File: src/rtl/ahb_master_ctrl_if.sv
// Command, write/read-data and AHB-Lite bus signals of ahb_master_ctrl.
// The master modport is the controller's view; the slave modport is everything facing it.
interface ahb_master_ctrl_if;
  logic        cmd_valid;
  logic        cmd_ready;
  logic        cmd_write;
  logic [31:0] cmd_addr;
  logic [4:0]  cmd_len;
  logic        wr_valid;
  logic        wr_ready;
  logic [31:0] wr_data;
  logic        rd_valid;
  logic [31:0] rd_data;
  logic        done;
  logic        done_err;
  logic [1:0]  htrans;
  logic [31:0] haddr;
  logic        hwrite;
  logic [2:0]  hsize;
  logic [2:0]  hburst;
  logic [31:0] hwdata;
  logic        hready;
  logic [1:0]  hresp;
  logic [31:0] hrdata;

  modport master (
    input  cmd_valid, cmd_write, cmd_addr, cmd_len, wr_valid, wr_data, hready, hresp, hrdata,
    output cmd_ready, wr_ready, rd_valid, rd_data, done, done_err,
           htrans, haddr, hwrite, hsize, hburst, hwdata
  );

  modport slave (
    output cmd_valid, cmd_write, cmd_addr, cmd_len, wr_valid, wr_data, hready, hresp, hrdata,
    input  cmd_ready, wr_ready, rd_valid, rd_data, done, done_err,
           htrans, haddr, hwrite, hsize, hburst, hwdata
  );
endinterface

File: src/rtl/ahb_master_ctrl.sv
// AHB-Lite burst master: one command -> up to MAX_LEN word beats, done pulse N+2 cycles after accept.
// Write beats wait on wr_valid (BUSY/IDLE inserted); reads have no backpressure; slave stalls via hready.
module ahb_master_ctrl #(
  parameter int MAX_LEN = 16
) (
  input logic               hclk,
  input logic               hreset,
  ahb_master_ctrl_if.master bus
);

  typedef enum logic [1:0] {
    S_IDLE = 2'd0,
    S_ADDR = 2'd1,
    S_DATA = 2'd2,
    S_ERR  = 2'd3
  } state_t;

  localparam logic [1:0] HT_IDLE   = 2'b00;
  localparam logic [1:0] HT_BUSY   = 2'b01;
  localparam logic [1:0] HT_NONSEQ = 2'b10;
  localparam logic [1:0] HT_SEQ    = 2'b11;
  localparam logic [1:0] RESP_OKAY = 2'b00;
  localparam logic [4:0] LEN_MAX   = 5'(MAX_LEN);

  state_t      r_state;
  state_t      w_state_nxt;
  logic        r_write;
  logic        r_incr;
  logic        r_first;
  logic        r_nonseq;
  logic        r_dp;
  logic        r_done;
  logic        r_done_err;
  logic [31:0] r_addr;
  logic [31:0] r_hwdata;
  logic [4:0]  r_remain;

  logic        w_resp_err;
  logic        w_dp_err;
  logic        w_beat_rdy;
  logic        w_cmd_rdy;
  logic        w_cmd_go;
  logic        w_addr_go;
  logic        w_dp_ok;
  logic [4:0]  w_len_eff;
  logic [31:0] w_addr_inc;
  logic [1:0]  w_htrans;
  logic        w_done_set;
  logic        w_err_set;

  assign w_resp_err = (bus.hresp != RESP_OKAY);
  assign w_dp_err   = r_dp && w_resp_err;
  assign w_beat_rdy = !r_write || bus.wr_valid;
  // The done cycle is excluded so a back-to-back command lands one cycle later.
  assign w_cmd_rdy  = (r_state == S_IDLE) && !r_done && !hreset;
  assign w_cmd_go   = bus.cmd_valid && w_cmd_rdy;
  assign w_len_eff  = (bus.cmd_len > LEN_MAX) ? LEN_MAX : bus.cmd_len;
  assign w_addr_go  = (r_state == S_ADDR) && w_beat_rdy && bus.hready && !w_dp_err;
  assign w_dp_ok    = r_dp && bus.hready && !w_resp_err &&
                      ((r_state == S_ADDR) || (r_state == S_DATA));
  assign w_addr_inc = r_addr + 32'd4;

  always_comb begin
    w_state_nxt = r_state;
    w_htrans    = HT_IDLE;
    w_done_set  = 1'b0;
    w_err_set   = 1'b0;
    case (r_state)
      S_IDLE: begin
        if (w_cmd_go) begin
          if (bus.cmd_len == 5'd0) begin
            w_done_set = 1'b1;
            w_err_set  = 1'b1;
          end else begin
            w_state_nxt = S_ADDR;
          end
        end
      end
      S_ADDR: begin
        // An ERROR response cancels the pending address phase in the same cycle.
        if (w_dp_err) begin
          if (bus.hready) begin
            w_done_set  = 1'b1;
            w_err_set   = 1'b1;
            w_state_nxt = S_IDLE;
          end else begin
            w_state_nxt = S_ERR;
          end
        end else begin
          if (!w_beat_rdy) w_htrans = r_first ? HT_IDLE : HT_BUSY;
          else             w_htrans = r_nonseq ? HT_NONSEQ : HT_SEQ;
          if (w_addr_go && (r_remain == 5'd1)) w_state_nxt = S_DATA;
        end
      end
      S_DATA: begin
        if (bus.hready) begin
          w_done_set  = 1'b1;
          w_err_set   = w_resp_err;
          w_state_nxt = S_IDLE;
        end else if (w_resp_err) begin
          w_state_nxt = S_ERR;
        end
      end
      S_ERR: begin
        if (bus.hready) begin
          w_done_set  = 1'b1;
          w_err_set   = 1'b1;
          w_state_nxt = S_IDLE;
        end
      end
      default: w_state_nxt = S_IDLE;
    endcase
  end

  always_ff @(posedge hclk or posedge hreset) begin
    if (hreset) begin
      r_state    <= S_IDLE;
      r_write    <= 1'b0;
      r_incr     <= 1'b0;
      r_first    <= 1'b0;
      r_nonseq   <= 1'b0;
      r_dp       <= 1'b0;
      r_done     <= 1'b0;
      r_done_err <= 1'b0;
      r_addr     <= 32'd0;
      r_hwdata   <= 32'd0;
      r_remain   <= 5'd0;
    end else begin
      r_state    <= w_state_nxt;
      r_done     <= w_done_set;
      r_done_err <= w_err_set;
      if (w_cmd_go) begin
        r_write  <= bus.cmd_write;
        r_addr   <= bus.cmd_addr & 32'hFFFF_FFFC;
        r_remain <= w_len_eff;
        r_incr   <= (w_len_eff > 5'd1);
        r_first  <= 1'b1;
        r_nonseq <= 1'b1;
        r_dp     <= 1'b0;
      end else if (w_addr_go) begin
        r_addr   <= w_addr_inc;
        r_remain <= r_remain - 5'd1;
        r_first  <= 1'b0;
        // Crossing a 1 KB boundary restarts the burst with NONSEQ.
        r_nonseq <= (w_addr_inc[9:0] == 10'd0);
        r_dp     <= 1'b1;
        if (r_write) r_hwdata <= bus.wr_data;
      end else if (w_dp_ok || (w_state_nxt == S_IDLE)) begin
        r_dp     <= 1'b0;
      end
    end
  end

  assign bus.cmd_ready = w_cmd_rdy;
  assign bus.wr_ready  = w_addr_go && r_write;
  assign bus.rd_valid  = w_dp_ok && !r_write;
  assign bus.rd_data   = bus.hrdata;
  assign bus.done      = r_done;
  assign bus.done_err  = r_done_err;
  assign bus.htrans    = w_htrans;
  assign bus.haddr     = r_addr;
  assign bus.hwrite    = r_write;
  assign bus.hsize     = 3'b010;
  assign bus.hburst    = {2'b00, r_incr};
  assign bus.hwdata    = r_hwdata;

endmodule

File: src/flat_wrapper.sv
// flat-port wrapper written by rule: the top's interface ports become plain ports
module ahb_master_ctrl_flat 
#(
  parameter int MAX_LEN = 16
)
  (hclk, hreset, bus_cmd_valid, bus_cmd_write, bus_cmd_addr, bus_cmd_len, bus_wr_valid, bus_wr_data, bus_hready, bus_hresp, bus_hrdata, bus_cmd_ready, bus_wr_ready, bus_rd_valid, bus_rd_data, bus_done, bus_done_err, bus_htrans, bus_haddr, bus_hwrite, bus_hsize, bus_hburst, bus_hwdata);
  ahb_master_ctrl_if bus_i ();
  input logic hclk;
  input logic hreset;
  input wire logic [$bits(bus_i.cmd_valid)-1:0] bus_cmd_valid;
  input wire logic [$bits(bus_i.cmd_write)-1:0] bus_cmd_write;
  input wire logic [$bits(bus_i.cmd_addr)-1:0] bus_cmd_addr;
  input wire logic [$bits(bus_i.cmd_len)-1:0] bus_cmd_len;
  input wire logic [$bits(bus_i.wr_valid)-1:0] bus_wr_valid;
  input wire logic [$bits(bus_i.wr_data)-1:0] bus_wr_data;
  input wire logic [$bits(bus_i.hready)-1:0] bus_hready;
  input wire logic [$bits(bus_i.hresp)-1:0] bus_hresp;
  input wire logic [$bits(bus_i.hrdata)-1:0] bus_hrdata;
  output wire logic [$bits(bus_i.cmd_ready)-1:0] bus_cmd_ready;
  output wire logic [$bits(bus_i.wr_ready)-1:0] bus_wr_ready;
  output wire logic [$bits(bus_i.rd_valid)-1:0] bus_rd_valid;
  output wire logic [$bits(bus_i.rd_data)-1:0] bus_rd_data;
  output wire logic [$bits(bus_i.done)-1:0] bus_done;
  output wire logic [$bits(bus_i.done_err)-1:0] bus_done_err;
  output wire logic [$bits(bus_i.htrans)-1:0] bus_htrans;
  output wire logic [$bits(bus_i.haddr)-1:0] bus_haddr;
  output wire logic [$bits(bus_i.hwrite)-1:0] bus_hwrite;
  output wire logic [$bits(bus_i.hsize)-1:0] bus_hsize;
  output wire logic [$bits(bus_i.hburst)-1:0] bus_hburst;
  output wire logic [$bits(bus_i.hwdata)-1:0] bus_hwdata;
  assign bus_i.cmd_valid = bus_cmd_valid;
  assign bus_i.cmd_write = bus_cmd_write;
  assign bus_i.cmd_addr = bus_cmd_addr;
  assign bus_i.cmd_len = bus_cmd_len;
  assign bus_i.wr_valid = bus_wr_valid;
  assign bus_i.wr_data = bus_wr_data;
  assign bus_i.hready = bus_hready;
  assign bus_i.hresp = bus_hresp;
  assign bus_i.hrdata = bus_hrdata;
  assign bus_cmd_ready = bus_i.cmd_ready;
  assign bus_wr_ready = bus_i.wr_ready;
  assign bus_rd_valid = bus_i.rd_valid;
  assign bus_rd_data = bus_i.rd_data;
  assign bus_done = bus_i.done;
  assign bus_done_err = bus_i.done_err;
  assign bus_htrans = bus_i.htrans;
  assign bus_haddr = bus_i.haddr;
  assign bus_hwrite = bus_i.hwrite;
  assign bus_hsize = bus_i.hsize;
  assign bus_hburst = bus_i.hburst;
  assign bus_hwdata = bus_i.hwdata;
  ahb_master_ctrl #(.MAX_LEN(MAX_LEN)) u_core (.hclk(hclk), .hreset(hreset), .bus(bus_i));
endmodule
File: config.mk
export PLATFORM = asap7
export DESIGN_NAME = ahb_master_ctrl_flat
export DESIGN_NICKNAME = d
export VERILOG_FILES = /design/src/rtl/ahb_master_ctrl_if.sv /design/src/rtl/ahb_master_ctrl.sv /design/src/flat_wrapper.sv
export SDC_FILE = /design/constraint.sdc
export NUM_CORES = 1
export LEC_CHECK = 0
export ABC_AREA = 1
export ABC_CLOCK_PERIOD_IN_PS = 570
export BUFFER_PORTS_ARGS = -buffer_cell BUFx2_ASAP7_75t_R
export CAP_MARGIN = 20
export CORE_MARGIN = 1
export CORE_UTILIZATION = 54
export CORNER = BC
export DETAILED_ROUTE_END_ITERATION = 10
export GPL_TIMING_DRIVEN = 0
export HOLD_SLACK_MARGIN = 15.0
export PLACE_DENSITY = 0.92
export SYNTH_ARGS = -nofsm -noshare
export SYNTH_HDL_FRONTEND = slang
export SYNTH_SLANG_ARGS = --single-unit
export TNS_END_PERCENT = 5
File: constraint.sdc
# times in ps, capacitances in fF
create_clock -name hclk -period 570 [get_ports hclk]
set_input_delay 57 -clock hclk [delete_from_list [all_inputs] [get_ports hclk]]
set_output_delay 57 -clock hclk [all_outputs]
set_load 2 [all_outputs]
Word level (Yosys, flattened, before mapping) --
Cells that the tools add are included.
Word-level totals: input bits 109, bits in registers 78
Operators by class: add/subtract/negate cells 2, muxes and demuxes 33, $lt $le $gt $ge 2, reductions and logical operators 30, eq/ne operators 4, bitwise logic cells 1
Operator list (number):
- 32-bit 2-to-1 mux | 2
- 32-bit by 3-bit adder with 32-bit output (second input constant) | 1
- 2-bit 2-to-1 mux | 11
- 5-bit 2-to-1 mux | 3
- 1-bit 2-to-1 mux | 14
- 1-bit logical AND | 13
- 10-bit logical NOT | 1
- 2-bit one-hot mux with 4 select lines | 1
- 5-bit by 1-bit equality test with 1-bit output (second input constant) | 1
- 5-bit by 1-bit greater-than comparator with 1-bit output (second input constant) | 1
- 5-bit greater-than comparator (second input constant) | 1
- 1-bit logical NOT | 5
- 5-bit logical NOT | 1
- 5-bit by 1-bit subtractor with 5-bit output (second input constant) | 1
- 2-bit equality test (second input constant) | 2
- 2-bit logical NOT | 2
- 1-bit one-hot mux with 4 select lines | 1
- 2-bit nonzero test | 2
- 1-bit logical OR | 3
- 1-bit one-hot mux with 3 select lines | 1
- 3-bit AND reduction | 1
- 3-bit nonzero test | 1
- 2-bit by 1-bit equality test with 1-bit output (second input constant) | 1
- 2-bit OR reduction | 1
- 1-bit inverter | 1

Logic depth before layout (Yosys ltp) --
Gate-level depths: netlist of the first run.
depth in word-level cells 14, gate-level depth with buffers 10, mapped depth without buffers 10

Worst setup path after synthesis of the first run --
Ideal clock, no wire load.
path type input to register, start input port hreset, end register u_core.r_addr[14], in the netlist u_core.bus.haddr[14], setup time 15.0 ps, stages 8, arrival time 285.4 ps, slack 269.5 ps, path through INVx2 AND4x1 BUFx6f NAND2x2 BUFx6f BUFx3 OA211x2 AOI21x1
On the way: longest elaborated chain between the ends 4
Ends and longest elaborated chain:
- start: declaration | line flat_wrapper.sv:9 | input logic hreset;
- 1-bit logical NOT * | line ahb_master_ctrl.sv:55 | assign w_cmd_rdy = (r_state == S_IDLE) && !r_done && !hreset;
- 1-bit logical AND * | line ahb_master_ctrl.sv:55
- named net bus_cmd_ready | line flat_wrapper.sv:19 | output wire logic [$bits(bus_i.cmd_ready)-1:0] bus_cmd_ready;
- 1-bit logical AND * | line ahb_master_ctrl.sv:56 | assign w_cmd_go = bus.cmd_valid && w_cmd_rdy;
- 32-bit 2-to-1 mux or 2-bit nonzero test (tied branches)
- end signal: assignment | line ahb_master_ctrl.sv:134 | r_addr <= bus.cmd_addr & 32'hFFFF_FFFC;
- end signal: assignment | line ahb_master_ctrl.sv:141 | r_addr <= w_addr_inc;
- end: declaration | line ahb_master_ctrl.sv:34 | logic [31:0] r_addr;
The timed path passes the listed nets; every way through them passes the cells marked *. A chain may end at the register's enable or synchronous reset.

Worst setup path after layout of the first run --
start register u_core.r_state[1], end output port bus_wr_ready
On the way: longest elaborated chain between the ends 5
Ends and longest elaborated chain:
- start: declaration | line ahb_master_ctrl.sv:25 | state_t r_state;
- start signal: assignment | line ahb_master_ctrl.sv:129 | r_state <= w_state_nxt;
- 2-bit by 1-bit equality test with 1-bit output | line ahb_master_ctrl.sv:58 | assign w_addr_go = (r_state == S_ADDR) && w_beat_rdy && bus.hready && !w_dp_err;
- 1-bit logical AND (3 in series) | line ahb_master_ctrl.sv:58
- 1-bit logical AND | line ahb_master_ctrl.sv:155 | assign bus.wr_ready = w_addr_go && r_write;
- end: declaration | line flat_wrapper.sv:20 | output wire logic [$bits(bus_i.wr_ready)-1:0] bus_wr_ready;
No other way between the ends.

==> summary.md, run 1 <==
| Metric | Value |
|---|---|
| GR Util M3 | 22.8% |
| Postcts setup bufs | 0 |
| Die area | 171 sq um |
| Top_reg_cell synth | DFFASRHQNx1 |
| Worst Clk Skew | 2.88 ps |
| Peak supply drop | 7130 uV |
| Post-DP HPWL | 1320 microns |
| Flops & latches, synth | 76 |
| Min-delay src | bus_wr_data[22] |
| Layout net count | 888 |
| Max cap viols | 0 |
| Synth cell types | 37 |
| Fin. Hold Viols | 0 |
| RSZ-0062 raised after global routing | no |
| Clk pin slew, worst setup/hold paths | 19 ps |
| IO Port Bufs | 177 |
| Period utilization | 55.7% |
| Kind of critical path | flop to output pin |
| DRC | 0 |
| Synth Warn # | 1 |
| Final TNS setup | 0 ps |
| Hold Path End | u_core.bus.hwdata[22] |
| ANT nets after route | 0 |
| FILL cells | 587 |
| Pwr dens | 13600 nW/um^2 |
| First-pass GRT wire length | 2500 microns |
| Routability Congestion | 0.554 |
| Worst R2R Start | u_core.r_state[1] |
| CTS tree | done |
| Worst Reg2Reg Path Length in Cells | 8 |
| Leakage | 0.0427 uW |
| Register Area | 28.8 sq um |
| Synth Cell Area | 66.5 sq um |
| Iteration count of the initial detailed-routing pass | 4 |
| Post-Synthesis Cells | 509 |
| GR peak layer | M2 |
| Tmin final | 318 ps |
| Critical Path Start Type | flop |
| Detailed Route WL | 1620 microns |
| WL/cell | 1.88 microns |
| R2r setup slk | 336 ps |
| Starting Density | 55.9% |
| Share of layout cells above drive strength 1 | 39.4% |
| Post-CTS resize count | 0 |
| Area Overhead vs Synth | 31.6% |
| Most common cell after layout, fill and taps aside | BUFx2 |
| # setup viols final | 0 |
| Crit. End Element | output pin |
| Ys async rst share | 100% |
| N_diodes | 0 |
| Core area | 119 sq um |
| Vias in the first global route | 5330 |
| GR Layer Usage M4 | 4.83% |
| Root buf cell | BUFx4 |
| Rel. slew slack | 58.5% |
| Hold depth | 2 |
| CP Max Fanout | 10 |
| Total gr overflow | 0 |
| Iteration-0 DRC Markers | 96 |
| Die Y-Extent | 13.1 microns |
| CTS H-tree lvls | 3 |
| Max clock buf depth | 2 |
| Vias post-DR | 5522 |
| Number of hold buffers added after CTS | 0 |
| CTS buffer count | 9 |
| Syn_area_per_cell | 0.131 sq um |
| Seq/Total Area, Yosys | 43.3% |
| Top Ports | 219 |
| HP Class | primary input to flop |
| Signal arrival time at the worst endpoint | 261 ps |
| Slew @ Worst Pin | 133 ps |
| Row cnt | 40 |
| DR vias/cell | 6.39 |
| Gr usage total | 11.5% |
| Max Freq | 3150 MHz |
| Critical Path RT | 513 ps |
| Largest net degree at the start of global routing | 78 |
| M2 Use GR | 24.6% |
| Area of the multi-input gates | 28.6 sq um |
| Clock Latency Late Sink | 47 ps |
| Critical R2R Capture | u_core.bus.haddr[2] |
| Status | complete, no violations |
| Most frequent cells in the layout | BUFx2 (223), INVx1 (88), TIEHIx1 (77) |
| Slew Limit Fails | 0 |
| Hold_ws | 20.3 ps |
| Clk sink count | 76 |
| Chip Width | 13.1 microns |
flip-flops by register name, summed over array words and instances (netlist names), 2 cells and up:
signal and flops:
u_core.r_state 2, u_core.bus.hwdata 32, u_core.r_remain 5, u_core.bus.haddr 30
through the flow:
stage	power, uW	setup slack, ps	instances	util (%)	instance area [sq um]
after floorplan	873	270	590	-	70.0
after global placement	1030	226	847	71.7	85.2
after detailed placement	1040	222	847	71.7	85.2
after CTS	1190	252	863	73.3	87.2
after global routing	1230	240	864	73.5	87.5
final	1190	252	864	73.5	87.5
how the worst max path moves through the flow:
stage	from	cells past startpoint	endpoint	slack (ps)
after detailed placement	hreset	10	u_core.bus.haddr[26]	222
after global routing	u_core.r_state[1]	8	bus_wr_ready	240
after CTS	u_core.r_state[1]	8	bus_wr_ready	252
after global placement	hreset	10	u_core.bus.haddr[26]	226
after floorplan	hreset	8	u_core.bus.haddr[14]	270
final	u_core.r_state[1]	8	bus_wr_ready	252
metal layers:
metal	routed length (microns)	share of wire (%)	up-vias
M4	299	18	110
M1	-	-	2023
M2	466	29	2826
M3	757	47	563
M7	0	0	-
M6	0	0	0
M5	97	6.0	0
cell usage after synthesis, types with 5 or more instances:
library cell	count	area share, %
INVx1	88	5.8
DFFASRHQNx1	76	43
NOR2x1	59	7.8
AO21x1	53	7.0
BUFx2	46	5.0
NAND2x1	33	4.3
OAI21x1	21	3.7
AOI21x1	20	3.5
AND2x2	17	2.2
AND3x1	12	1.6
OA21x2	12	1.8
BUFx3	8	1.1
AOI22x1	7	1.5
NOR2x2	6	1.3
BUFx6f	5	1.1
logic make-up after synthesis:
family,Yosys count,synth area share (%)
XOR/XNOR,5,1.23
buffers and inverters,152,13.4
AND/OR/NAND/NOR,143,20.6
other,2,0.132
AO/OA/AOI/OAI,131,21.3
flip-flops,76,43.3
power by group:
part | total [uW] | switching [uW] | internal (uW)
combinational | 614 | 327 | 287
sequential | 429 | 87.1 | 342
clock | 148 | 74.7 | 73.6
total | 1190 | 489 | 702
critical path, cell delays in order, from the launching register on:
cell and delay [ps]:
DFFASRHQNx1 61, INVx2 18, NOR2x2 15, NAND2x1 17, NOR2x2 19, AND2x2 23
BUFx6f 17, BUFx3 21, BUFx2 18
layout make-up:
class	instances	area share, %
clock inverter	4	0.400
timing repair buffer	178	15.1
inverter	93	4.75
sequential	76	32.9
clock buffer	12	1.78
multi-input combinational	279	32.7
tap	80	2.67
buffer	59	5.47
tie	83	4.15
(Power assumes the default switching activity.)
==> run 2: changes to the inputs <==
Settings changed: ABC_CLOCK_PERIOD_IN_PS 570 to 310, CORE_UTILIZATION 54 to 50, PLACE_DENSITY 0.92 to 0.86.
Clock period 570 ps to 310 ps, I/O delays scaled along.
==> run 2 against run 1 <==
Clock power up 61%. Final cell count up 16%. Via count up 13%. Utilization up 1.2 points. Total power up 86%. Sequential share of layout area down 3.4 points. First-iteration DRC count up 31%. Hold slack worse by 4.7 ps.
==> summary.md, run 2 (synthesis gave the netlist of run 1 again) <==
| Metric | Value |
|---|---|
| Area of the multi-input gates | 28.6 sq um |
| Slew @ Worst Pin | 129 ps |
| WL/cell | 1.84 microns |
| CP most frequent cell | NOR2x2 |
| CTS buffer count | 9 |
| Final design area excluding fillers | 97.4 sq um |
| IO Port Bufs | 177 |
| M2 Routed Length | 557 microns |
| Final worst slack | 17.7 ps |
| Leakage | 0.0483 uW |
| Most common cell after layout, fill and taps aside | BUFx2 |
| Placed cells | 851 |
| Final Instance Count excl. Fillers | 1004 |
| Share of layout cells above drive strength 1 | 48.4% |
| Signal arrival time at the worst endpoint | 261 ps |
| Kind of critical path | flop to output pin |
| Detailed Route WL | 1850 microns |
| # setup viols final | 0 |
| Worst Path Buf+Inv | 4 |
| Clk pin slew, worst setup/hold paths | 20 ps |
| Pwr dens | 22700 nW/um^2 |
| Kind of cell adding the most delay to the critical path | buffers and inverters |
| FILL cells | 555 |
| RSZ-0062 raised after global routing | no |
| Die Y-Extent | 13.5 microns |
| Critical path, cell by cell | INVx2 > NOR2x2 > NAND2x1 > NOR2x2 > AND2x2 > BUFx6f > BUFx3 > BUFx2 |
| Routability Congestion | 0.574 |
| Place WS | -15.3 ps |
| Area Overhead vs Synth | 46.6% |
| Fin. Hold Viols | 0 |
| Row cnt | 42 |
| Most frequent cells in the layout | BUFx2 (359), INVx1 (88), TIEHIx1 (77) |
| Rel. slew slack | 59.6% |
| Gr usage total | 12.3% |
| Clk sink count | 76 |
| Slowest cell on crit path | DFFASRHQNx1 |
| Chip Width | 13.5 microns |
| Iteration-0 DRC Markers | 126 |
| Vias in the first global route | 6079 |
| DRC | 0 |
| CTS H-tree lvls | 3 |
| Largest net degree at the start of global routing | 78 |
| Max FFs per register | 32 |
| Top Ports | 219 |
| Worst Clk Skew | 3.19 ps |
| Die area | 183 sq um |
| Iteration count of the initial detailed-routing pass | 3 |
| Hold_ws | 15.5 ps |
| Total gr overflow | 0 |
| Core area | 130 sq um |
| Period utilization | 94.3% |
| First-pass GRT wire length | 2880 microns |
| Vias post-DR | 6235 |
| Critical Path RT | 279 ps |
| CP Max Fanout | 10 |
| Max Freq | 3420 MHz |
| DR vias/cell | 6.21 |
| Starting Density | 51.0% |
| Max cap viols | 0 |
| M3 WL | 891 microns |
| Peak supply drop | 6570 uV |
| Post-CTS resize count | 0 |
| Post-DP HPWL | 1290 microns |
| Slew Limit Fails | 0 |
| Routed M4 length | 297 microns |
| Clock Latency Late Sink | 48 ps |
| N_diodes | 0 |
| CP max stage delay | 61 ps |
| CTS tree | done |
| Status | complete, no violations |
| Tmin final | 292 ps |
| HP Class | primary input to flop |
| Root buf cell | BUFx4 |
| Crit. End Element | output pin |
| Critical Path Start Type | flop |
| R2r setup slk | 69 ps |
| Post-DP Area | 85.4 sq um |
| Register Area | 28.8 sq um |
| ANT nets after route | 0 |
| Max clock buf depth | 2 |
| Layout net count | 1024 |
==> run 2: changes by cell type in the layout (fill, tap and decap cells not counted) <==
cell          previous run  this run
INVx5                    1         4
CKINVDCx5p33             0         1
BUFx8                    1         0
BUFx12                   2         0
INVx3                    2         1
BUFx2                  223       359
==> run 2: stage by stage <==
| stage | power [uW] | util (%) | setup TNS (ps) |
|---|---|---|---|
| 2_1_floorplan | 1610 | - | 0 |
| 3_3_place_gp | 1900 | 65.4 | -112 |
| 3_5_place_dp | 1920 | 65.4 | -237 |
| 4_1_cts | 2200 | 74.2 | 0 |
| 5_1_grt | 2290 | 74.7 | 0 |
| 6_report | 2220 | 74.7 | 0 |
==> run 2: path summary, 6_finish.rpt <==
check,from,end,depth (start not counted)
max,u_core.r_state[1],bus_wr_ready,8
max in group asynchronous,hreset,u_core.bus.haddr[4],4
max reg2reg,u_core.r_state[1],u_core.r_remain[0],9
min,bus_hresp[0],u_core.r_state[1],4
min reg2reg,u_core.r_remain[2],u_core.r_remain[2],1
min in group asynchronous,hreset,u_core.r_incr,3
==> run 2: final cells by class <==
class | count | share of cell area [%]
tie cells | 83 | 3.73
repair buffers | 314 | 23.8
multi-input cells | 279 | 29.4
plain buffers | 59 | 4.91
clock inverters | 7 | 0.928
clock buffers | 9 | 0.943
inverters | 93 | 4.27
well taps | 84 | 2.51
flip-flops and latches | 76 | 29.6
==> run 2: timing repair <==
item | 4_1_cts | 5_1_grt
hold buffers | 132 | 4
endpoints found under the hold margin | 72 | 37
setup buffers | 0 | 0
==> run 2: worst register-to-register path, stage by stage (launching register included) <==
cell and delay, ps:
DFFASRHQNx1 61, INVx2 18, NOR2x2 15, NAND2x1 17, NOR2x2 19, INVx2 19
AND2x4 21, BUFx3 24, AO221x1 21, BUFx2 13
==> run 2: metal layers <==
metal  vias up  GRT usage [%]  share of wire [%]
M7           -              0                  0
M6           0              0                  0
M5           0           4.39                5.4
M4         114           4.86                 16
M3         617           25.7                 48
M2        3209           25.4                 30
M1        2295              -                  -
==> run 2: where the power goes <==
part           total [uW]  leakage, uW  internal, uW  switching, uW
registers             793      0.00885           628            165
logic                1180       0.0382           560            624
clock network         239      0.00124          87.2            152
total                2220       0.0483          1280            940
==> run 3: changes to the inputs <==
Settings changed: CORE_ASPECT_RATIO from default to 1.5.
==> run 3 against run 2 <==
Clock power about the same. Design area down 0.21%. Flip-flop and latch count unchanged. First-iteration DRC count down 16%. Worst setup slack worse by 5.1 ps. Clock-buffer cell count up 5. Critical path depth unchanged. Total power about the same. Combinational power about the same. Critical endpoint unchanged. Largest power group unchanged. Highest routed layer unchanged.
==> summary.md, run 3 (synthesis gave the netlist of run 1 again) <==
| Metric | Value |
|---|---|
| Hold Path End | u_core.r_state[1] |
| Vias in the first global route | 6222 |
| RSZ-0062 raised after global routing | no |
| Leakage | 0.0479 uW |
| Most common cell after layout, fill and taps aside | BUFx2 |
| Clock Latency Late Sink | 48 ps |
| Post-CTS resize count | 0 |
| Signal arrival time at the worst endpoint | 266 ps |
| Crit. End Element | output pin |
| Number of hold buffers added after CTS | 127 |
| Critical Path RT | 279 ps |
| Tmin final | 297 ps |
| Routability Congestion | 0.553 |
| First-pass GRT wire length | 2980 microns |
| Clk sink count | 76 |
| Critical path, cell by cell | INVx2 > NOR2x2 > NAND2x1 > NOR2x2 > AND2x2 > BUFx6f > BUFx3 > BUFx2 |
| CTS H-tree lvls | 3 |
| Total gr overflow | 0 |
| Critical Path Start Type | flop |
| R2r setup slk | 71 ps |
| HP Class | primary input to flop |
| # setup viols final | 0 |
| DR vias/cell | 6.06 |
| Slew @ Worst Pin | 125 ps |
| Die Y-Extent | 16.1 microns |
| IO Port Bufs | 177 |
| Rel. slew slack | 61.1% |
| Most frequent cells in the layout | BUFx2 (354), INVx1 (88), TIEHIx1 (77) |
| Critical R2R Capture | u_core.r_remain[0] |
| Worst Path Buf+Inv | 4 |
| Kind of cell adding the most delay to the critical path | buffers and inverters |
| Clk pin slew, worst setup/hold paths | 19 ps |
| CTS tree | done |
| Layout net count | 1016 |
| Die area | 184 sq um |
| Chip Width | 11.4 microns |
| CP Max Fanout | 10 |
| CP most frequent cell | NOR2x2 |
| Final Core Density | 74.1% |
| Area Overhead vs Synth | 46.3% |
| CTS buffer count | 9 |
| Clock power frac | 10.9% |
| Final worst slack | 12.6 ps |
| Top Ports | 219 |
| Share of layout cells above drive strength 1 | 47.9% |
| Sw Ratio | 41.1% |
| N_diodes | 0 |
| Vias post-DR | 6147 |
| Int Power | 1300 uW |
| Postcts setup bufs | 0 |
| Detailed Route WL | 1890 microns |
| Core area | 131 sq um |
| Placed cells | 871 |
| Iteration count of the initial detailed-routing pass | 3 |
| Seq pwr share | 35.9% |
| WL/cell | 1.87 microns |
| Post-DP HPWL | 1370 microns |
| Pwr dens | 22800 nW/um^2 |
| Comb pwr share | 53.2% |
| Fin. Hold Viols | 0 |
| ANT nets after route | 0 |
| Period utilization | 95.9% |
| NetSw | 911 uW |
| Min-delay src | bus_hresp[1] |
| DRC | 0 |
| Peak supply drop | 6080 uV |
| Max clock buf depth | 2 |
| Max Freq | 3360 MHz |
| Row cnt | 52 |
| Largest net degree at the start of global routing | 78 |
| Place WS | -16.4 ps |
| Hold depth | 4 |
| Iteration-0 DRC Markers | 106 |
| Status | complete, no violations |
| Max FFs per register | 32 |
| Max cap viols | 0 |
| Worst Clk Skew | 4.24 ps |
| Final Instance Count excl. Fillers | 1015 |
| Worst Reg2Reg Path Length in Cells | 8 |
| Worst R2R Start | u_core.r_state[1] |
| Gr usage total | 12.5% |
| Slew Limit Fails | 0 |
| Root buf cell | BUFx4 |
| Slowest cell on crit path | DFFASRHQNx1 |
| CP max stage delay | 61 ps |
| Starting Density | 50.7% |
| Kind of critical path | flop to output pin |
-- run 3: changes by cell type in the layout (fill, tap and decap cells not counted), sizes merged --
cell	previous run	this run
BUF	382	379
INV	99	94
CKINVDC	1	0
-- run 3: how the worst max path moves through the flow --
| stage | start | end | slack, ps | depth (start not counted) |
|---|---|---|---|---|
| floorplan | hreset | u_core.bus.haddr[14] | 36 | 8 |
| global placement | hreset | u_core.bus.haddr[2] | -12 | 9 |
| detailed placement | hreset | u_core.bus.haddr[2] | -16 | 9 |
| CTS | u_core.r_state[1] | bus_wr_ready | 17 | 8 |
| global route | u_core.r_state[1] | bus_wr_ready | 6 | 8 |
| finish | u_core.r_state[1] | bus_wr_ready | 13 | 8 |
-- run 3: worst min-delay path, cell delays in order --
cell	delay (ps)
BUFx2	12
OAI21x1	13
AOI21x1	10
OAI21x1	10
-- run 3: power groups by stage --
| stage | clock network [uW] | logic, uW | registers [uW] |
|---|---|---|---|
| finish | 241 | 1180 | 795 |
| floorplan | 0 | 822 | 783 |
| detailed placement | 0 | 1120 | 802 |
| global placement | 0 | 1110 | 796 |
| global route | 252 | 1230 | 805 |
| CTS | 242 | 1160 | 792 |
-- run 3: metal layers --
layer,global-route usage (%),routed length [microns],up-vias
M5,4.68,101,0
M6,0,0,0
M3,28.8,1020,581
M1,-,-,2279
M7,0,0,-
M4,3.50,214,125
M2,23.2,560,3162
-- run 3: final cells by class --
class                      instances  area (sq um)
timing repair buffer             306          22.6
tap                              104          3.03
multi-input combinational        279          28.6
fill                             587          33.9
inverter                          93          4.16
sequential                        76          28.8
clock inverter                     1        0.0729
clock buffer                      14          1.55
tie                               83          3.63
buffer                            59          4.78
-- run 3: per-stage QoR --
stage | hold WS [ps] | TNS [ps] | total power [uW] | cell area, sq um
finish | 16.2 | 0 | 2210 | 97.2
global route | 15.4 | 0 | 2280 | 97.2
CTS | 16.6 | 0 | 2200 | 96.8
detailed placement | 38.7 | -289 | 1930 | 85.9
global placement | 37.4 | -190 | 1900 | 85.9
floorplan | 32.8 | 0 | 1610 | 70.0
